==> config.mk <==
export PLATFORM = asap7
export DESIGN_NAME = fetch_queue_flat
export DESIGN_NICKNAME = d
export VERILOG_FILES = /design/src/rtl/fetch_queue_if.sv /design/src/rtl/fetch_queue.sv /design/src/flat_wrapper.sv
export SDC_FILE = /design/constraint.sdc
export NUM_CORES = 2
export LEC_CHECK = 0
export BUFFER_PORTS_ARGS = -buffer_cell BUFx2_ASAP7_75t_R
export CAP_MARGIN = 20
export CORE_MARGIN = 1.5
export CORE_UTILIZATION = 25
export CORNER = BC
export CTS_CLUSTER_DIAMETER = 8
export DETAILED_ROUTE_END_ITERATION = 12
export PLACE_DENSITY_LB_ADDON = 0.25
export SLEW_MARGIN = 20
export SYNTH_ARGS = -nofsm -noshare
export SYNTH_HDL_FRONTEND = slang
export SYNTH_SLANG_ARGS = --single-unit
==> constraint.sdc <==
# times in ps, capacitances in fF
create_clock -name clock -period 310 [get_ports clock]
set_input_delay 62 -clock clock [delete_from_list [all_inputs] [get_ports clock]]
set_output_delay 62 -clock clock [all_outputs]
set_load 2 [all_outputs]
==> src/rtl/fetch_queue_if.sv <==
// Fetch/dispatch side of the two-wide fetch queue: enqueue pair, dequeue enables, head/head+1 view.
// master drives fetch/dispatch controls; slave is the queue itself.
interface fetch_queue_if #(parameter int DEPTH = 8);
  localparam int CW = $clog2(DEPTH) + 1;

  logic          flush;
  logic          enq_valid_0;
  logic          enq_valid_1;
  logic [31:0]   enq_insn_0;
  logic [31:0]   enq_insn_1;
  logic [63:0]   enq_npc_0;
  logic [63:0]   enq_npc_1;
  logic          enq_br_taken_0;
  logic          enq_br_taken_1;
  logic [63:0]   enq_target;
  logic          deq_en_0;
  logic          deq_en_1;
  logic          out_valid_0;
  logic          out_valid_1;
  logic [31:0]   out_insn_0;
  logic [31:0]   out_insn_1;
  logic [63:0]   out_npc_0;
  logic [63:0]   out_npc_1;
  logic          out_br_taken_0;
  logic          out_br_taken_1;
  logic [63:0]   out_target_0;
  logic [63:0]   out_target_1;
  logic          fq_stall;
  logic [CW-1:0] fq_count;

  modport master (
    output flush,
    output enq_valid_0, enq_valid_1, enq_insn_0, enq_insn_1,
    output enq_npc_0, enq_npc_1, enq_br_taken_0, enq_br_taken_1, enq_target,
    output deq_en_0, deq_en_1,
    input  out_valid_0, out_valid_1, out_insn_0, out_insn_1,
    input  out_npc_0, out_npc_1, out_br_taken_0, out_br_taken_1,
    input  out_target_0, out_target_1, fq_stall, fq_count
  );

  modport slave (
    input  flush,
    input  enq_valid_0, enq_valid_1, enq_insn_0, enq_insn_1,
    input  enq_npc_0, enq_npc_1, enq_br_taken_0, enq_br_taken_1, enq_target,
    input  deq_en_0, deq_en_1,
    output out_valid_0, out_valid_1, out_insn_0, out_insn_1,
    output out_npc_0, out_npc_1, out_br_taken_0, out_br_taken_1,
    output out_target_0, out_target_1, fq_stall, fq_count
  );
endinterface

==> src/rtl/fetch_queue.sv <==
// Two-wide circular instruction buffer; entries visible one cycle after enqueue, dequeue at the edge.
// Fetch is held off (fq_stall) whenever fewer than two entries are free; flush empties in one cycle.
module fetch_queue #(
  parameter int DEPTH = 8
) (
  input  logic          clock,
  input  logic          reset,
  fetch_queue_if.slave  fq
);
  localparam int PW = $clog2(DEPTH);
  localparam int CW = PW + 1;

  logic [31:0]   insn_mem   [DEPTH];
  logic [63:0]   npc_mem    [DEPTH];
  logic          br_mem     [DEPTH];
  logic [63:0]   target_mem [DEPTH];

  logic [PW-1:0] head;
  logic [PW-1:0] tail;
  logic [CW-1:0] count;

  logic [PW-1:0] head_next1;
  logic [PW-1:0] slot1_addr;
  logic          stall;
  logic          deq_0;
  logic          deq_1;
  logic [1:0]    enq_n;
  logic [1:0]    deq_n;

  // Registered count only: a same-cycle dequeue does not release the stall.
  assign stall = (count > CW'(DEPTH - 2));

  assign enq_n = stall ? 2'd0 : ({1'b0, fq.enq_valid_0} + {1'b0, fq.enq_valid_1});

  assign deq_0 = fq.deq_en_0 && (count != '0);
  assign deq_1 = deq_0 && fq.deq_en_1 && (count >= CW'(2));
  assign deq_n = {1'b0, deq_0} + {1'b0, deq_1};

  assign head_next1 = head + PW'(1);
  // A lone slot-1 instruction is compacted into the tail entry.
  assign slot1_addr = fq.enq_valid_0 ? (tail + PW'(1)) : tail;

  always_ff @(posedge clock) begin
    if (!reset && !fq.flush && !stall) begin
      if (fq.enq_valid_0) begin
        insn_mem[tail]   <= fq.enq_insn_0;
        npc_mem[tail]    <= fq.enq_npc_0;
        br_mem[tail]     <= fq.enq_br_taken_0;
        target_mem[tail] <= fq.enq_target;
      end
      if (fq.enq_valid_1) begin
        insn_mem[slot1_addr]   <= fq.enq_insn_1;
        npc_mem[slot1_addr]    <= fq.enq_npc_1;
        br_mem[slot1_addr]     <= fq.enq_br_taken_1;
        target_mem[slot1_addr] <= fq.enq_target;
      end
    end
  end

  always_ff @(posedge clock) begin
    if (reset || fq.flush) begin
      head  <= '0;
      tail  <= '0;
      count <= '0;
    end else begin
      head  <= head + PW'(deq_n);
      tail  <= tail + PW'(enq_n);
      count <= count + CW'(enq_n) - CW'(deq_n);
    end
  end

  assign fq.out_valid_0    = (count != '0);
  assign fq.out_valid_1    = (count >= CW'(2));
  assign fq.out_insn_0     = insn_mem[head];
  assign fq.out_insn_1     = insn_mem[head_next1];
  assign fq.out_npc_0      = npc_mem[head];
  assign fq.out_npc_1      = npc_mem[head_next1];
  assign fq.out_br_taken_0 = br_mem[head];
  assign fq.out_br_taken_1 = br_mem[head_next1];
  assign fq.out_target_0   = target_mem[head];
  assign fq.out_target_1   = target_mem[head_next1];
  assign fq.fq_stall       = stall;
  assign fq.fq_count       = count;
endmodule

==> src/flat_wrapper.sv <==
// flat-port wrapper written by rule: the top's interface ports become plain ports
module fetch_queue_flat 
#(
  parameter int DEPTH = 8
)
  (clock, reset, fq_flush, fq_enq_valid_0, fq_enq_valid_1, fq_enq_insn_0, fq_enq_insn_1, fq_enq_npc_0, fq_enq_npc_1, fq_enq_br_taken_0, fq_enq_br_taken_1, fq_enq_target, fq_deq_en_0, fq_deq_en_1, fq_out_valid_0, fq_out_valid_1, fq_out_insn_0, fq_out_insn_1, fq_out_npc_0, fq_out_npc_1, fq_out_br_taken_0, fq_out_br_taken_1, fq_out_target_0, fq_out_target_1, fq_fq_stall, fq_fq_count);
  fetch_queue_if #(.DEPTH(DEPTH)) fq_i ();
  input  logic clock;
  input  logic reset;
  input wire logic [$bits(fq_i.flush)-1:0] fq_flush;
  input wire logic [$bits(fq_i.enq_valid_0)-1:0] fq_enq_valid_0;
  input wire logic [$bits(fq_i.enq_valid_1)-1:0] fq_enq_valid_1;
  input wire logic [$bits(fq_i.enq_insn_0)-1:0] fq_enq_insn_0;
  input wire logic [$bits(fq_i.enq_insn_1)-1:0] fq_enq_insn_1;
  input wire logic [$bits(fq_i.enq_npc_0)-1:0] fq_enq_npc_0;
  input wire logic [$bits(fq_i.enq_npc_1)-1:0] fq_enq_npc_1;
  input wire logic [$bits(fq_i.enq_br_taken_0)-1:0] fq_enq_br_taken_0;
  input wire logic [$bits(fq_i.enq_br_taken_1)-1:0] fq_enq_br_taken_1;
  input wire logic [$bits(fq_i.enq_target)-1:0] fq_enq_target;
  input wire logic [$bits(fq_i.deq_en_0)-1:0] fq_deq_en_0;
  input wire logic [$bits(fq_i.deq_en_1)-1:0] fq_deq_en_1;
  output wire logic [$bits(fq_i.out_valid_0)-1:0] fq_out_valid_0;
  output wire logic [$bits(fq_i.out_valid_1)-1:0] fq_out_valid_1;
  output wire logic [$bits(fq_i.out_insn_0)-1:0] fq_out_insn_0;
  output wire logic [$bits(fq_i.out_insn_1)-1:0] fq_out_insn_1;
  output wire logic [$bits(fq_i.out_npc_0)-1:0] fq_out_npc_0;
  output wire logic [$bits(fq_i.out_npc_1)-1:0] fq_out_npc_1;
  output wire logic [$bits(fq_i.out_br_taken_0)-1:0] fq_out_br_taken_0;
  output wire logic [$bits(fq_i.out_br_taken_1)-1:0] fq_out_br_taken_1;
  output wire logic [$bits(fq_i.out_target_0)-1:0] fq_out_target_0;
  output wire logic [$bits(fq_i.out_target_1)-1:0] fq_out_target_1;
  output wire logic [$bits(fq_i.fq_stall)-1:0] fq_fq_stall;
  output wire logic [$bits(fq_i.fq_count)-1:0] fq_fq_count;
  assign fq_i.flush = fq_flush;
  assign fq_i.enq_valid_0 = fq_enq_valid_0;
  assign fq_i.enq_valid_1 = fq_enq_valid_1;
  assign fq_i.enq_insn_0 = fq_enq_insn_0;
  assign fq_i.enq_insn_1 = fq_enq_insn_1;
  assign fq_i.enq_npc_0 = fq_enq_npc_0;
  assign fq_i.enq_npc_1 = fq_enq_npc_1;
  assign fq_i.enq_br_taken_0 = fq_enq_br_taken_0;
  assign fq_i.enq_br_taken_1 = fq_enq_br_taken_1;
  assign fq_i.enq_target = fq_enq_target;
  assign fq_i.deq_en_0 = fq_deq_en_0;
  assign fq_i.deq_en_1 = fq_deq_en_1;
  assign fq_out_valid_0 = fq_i.out_valid_0;
  assign fq_out_valid_1 = fq_i.out_valid_1;
  assign fq_out_insn_0 = fq_i.out_insn_0;
  assign fq_out_insn_1 = fq_i.out_insn_1;
  assign fq_out_npc_0 = fq_i.out_npc_0;
  assign fq_out_npc_1 = fq_i.out_npc_1;
  assign fq_out_br_taken_0 = fq_i.out_br_taken_0;
  assign fq_out_br_taken_1 = fq_i.out_br_taken_1;
  assign fq_out_target_0 = fq_i.out_target_0;
  assign fq_out_target_1 = fq_i.out_target_1;
  assign fq_fq_stall = fq_i.fq_stall;
  assign fq_fq_count = fq_i.fq_count;
  fetch_queue #(.DEPTH(DEPTH)) u_core (.clock(clock), .reset(reset), .fq(fq_i));
endmodule
==> qor.txt <==
outcome: finished with violations
violated checks: setup timing
Mapped Cells: 9,315
Die ar.: 4920 sq um
placed standard-cell area: 1200 sq um
Hold Path Sink: u_core.npc_mem[3][53]
drt initial violations: 2,156
CP Capture Type: primary output
worst endpoint required time: 248 ps
sequential area share after synthesis: 0.336
Final WS setup: -111 ps
Final min period: 421 ps
gr usage total: 0.109
hold path start: fq_enq_npc_0[53]
Setup TNS: -29,258 ps
unrepaired setup endpoints after global routing: yes
row cnt: 248
Syn-to-layout area delta: 26.4%
core area: 4490 sq um
Syn Nets: 9,583
H-tree depth: 4
Worst Setup Path Type: flip-flop to primary output
Post-DP HPWL: 30,600 um
routed via count: 106,000
Max FO, Critical Path: 12
Max Buffers Root-to-Sink: 4
Synth area leaders: DFFHQNx1, AO21x1, OA21x2
Residual DRC: 0
FF+latch count, synth: 1,298
die height: 70.2 um
r2r setup slk: -6 ps
nets@finish: 11,300
DRT Wirelength: 48,200 um
M4 GRT Util: 0.0340
Max VDD drop: 0.00837 V
share of post-route cells with drive strength above 1: 0.481
top cells by count, synth: AO21x1, DFFHQNx1, NAND2x1
post-route cell area: 1430 sq um
Hold WC Path Type: primary input to flip-flop
clock skew: 10.1 ps
area fraction of the dominant cell type after synthesis: 0.336
max frequency: 2.38 GHz
P per Cell Area: 19,600 nW/um^2
Via density: 8.91
vias in the first global route: 88,800
Final Hold Vio Count: 0
CTS tree: done
async set-or-reset flop fraction in the synthesized netlist: 0
WL/cell: 4.06 um
fin crit share: 1.36
Max-Cap Viols: 0
Primary FF master, synth: DFFHQNx1
# fillers: 20,400
largest net degree at the start of global routing: 64
1st-pass router iterations: 6
Slew @ Worst Pin: 221 ps
Initial Util: 0.251
port bufs: 593
area of the mapped netlist: 1130 sq um
Slew Limit Fails: 0
busiest grt layer: M2
post-route ant nets: 0
CTS Root Buffer Type: BUFx16f
Routability Congestion: 0.579
M3 usage: 0.222
synth warn: 1
Ant. Diodes: 0
Die X-Extent: 70.2 um
Overflow after GRT: 0
num ports: 594
Worst Reg-to-Reg Cells: 6
RR Endpoint: u_core.npc_mem[7][19]
Avg Inst Size Synth: 0.121 sq um
Clock Latency Late Sink: 97 ps
TritonCTS Buffers: 145
Place WS: -32.7 ps
clock sink total: 1,298
Synth area leader: DFFHQNx1
Reg clk slew, reported paths: 11 ps
# setup viols final: 348
crit path DAT: 359 ps
Lkg Pwr: 1130 nW
grt M2 use: 0.255
CP Launch Type: flip-flop
worst hold stages: 6
first-pass GRT wire length: 63,800 um
RR Startpoint: u_core.fq.fq_count[2]
most frequent cell after synthesis: AO21x1
Slew HR: 0.310
Unique masters post-synth: 44
-- routing by layer --
| metal | share of wire | wire length [um] |
|---|---|---|
| M3 | 0.48 | 22900 |
| M4 | 0.12 | 5760 |
| M2 | 0.38 | 18300 |
| M6 | 0.00075 | 36 |
| M7 | 0.000041 | 2 |
| M5 | 0.024 | 1170 |
-- worst max path at each step --
stage / from / endpoint / depth (start not counted)
floorplan: fq_enq_valid_0 / u_core.fq.fq_count[2] / 9
global placement: u_core.head[2] / fq_out_insn_0[5] / 6
detailed placement: reset / u_core.npc_mem[7][7] / 8
CTS: u_core.head[1] / fq_out_target_1[9] / 10
global route: u_core.head[1] / fq_out_insn_1[20] / 11
finish: u_core.head[1] / fq_out_insn_1[20] / 11
-- registers in the layout, indices dropped and copies added (netlist names) --
name                count
u_core.insn_mem       256
u_core.tail             3
u_core.br_mem           8
u_core.fq.fq_count      4
u_core.npc_mem        512
u_core.target_mem     512
u_core.head             3
-- per-stage QoR --
| stage | std cells | hold slack [ps] | total power (W) | util |
|---|---|---|---|---|
| 4_1_cts | 11700 | 0.111 | 0.0277 | 0.309 |
| 3_5_place_dp | 10300 | 35.3 | 0.0166 | 0.266 |
| 3_3_place_gp | 10300 | 34.8 | 0.0166 | 0.266 |
| 5_1_grt | 11900 | 11.7 | 0.0286 | 0.317 |
| 2_1_floorplan | 9315 | 34.0 | 0.0149 | - |
| 6_report | 11900 | 21.1 | 0.0280 | 0.317 |
-- logic make-up after synthesis --
logic type,after synthesis,share of synthesized area
and+or+nand+nor,2036,0.159
xor gates and xnor gates,11,0.00156
buffers and inverters,1718,0.0958
adders and majority gates,5,0.000776
AOI/OAI and AO/OA,4247,0.407
DFF,1298,0.336
-- placed cells by master (no fill, tap or decap), types with 90 or more instances in the layout --
master / synthesis / layout
AO32x1: 101 / 101
AO21x1: 1523 / 1483
BUFx24: 0 / 143
BUFx3: 113 / 591
OA222x2: 90 / 90
OA22x2: 284 / 284
BUFx2: 871 / 1395
NOR2x1: 264 / 261
AND3x1: 367 / 362
AOI21x1: 241 / 241
OA21x2: 906 / 906
INVx1: 701 / 693
BUFx12f: 0 / 184
AND2x2: 277 / 228
NAND2x1: 1052 / 1029
OA211x2: 756 / 756
BUFx6f: 11 / 321
AO22x1: 164 / 154
DFFHQNx1: 1298 / 1295
-- report_power, final --
group | switching (W) | internal (W) | total (W)
Combinational | 0.00337 | 0.00467 | 0.00804
Clock | 0.00354 | 0.00705 | 0.0106
Sequential | 0.00101 | 0.00833 | 0.00934
-- critical path: stages (launching register included) --
cell and delay (ps):
DFFHQNx3 55, BUFx12f 19, BUFx3 17, BUFx6f 12
BUFx12f 13, BUFx12f 22, AND2x2 15, AO21x1 15
OR2x2 15, OA211x2 27, NOR2x1 13, BUFx3 17
-- what timing repair did --
action                     4_1_cts  5_1_grt
setup endpoints to repair      325      370
hold endpoints to repair      1291        0
setup buffers                   88      117
gates resized for setup        424      506
pin swaps                       60      132
hold buffers                   977        0
cloned                          50       60
-- final cells by class --
cell class	count	area (sq um)	area share
Sequential cell	1298	379	0.266
Inverter	704	31.2	0.0219
Clock buffer	183	70.4	0.0494
Timing Repair Buffer	2575	260	0.182
Tap cell	746	21.8	0.0153
Clock inverter	76	16.7	0.0117
Multi-Input combinational cell	6299	647	0.454
Power figures use the tool's default switching activity.
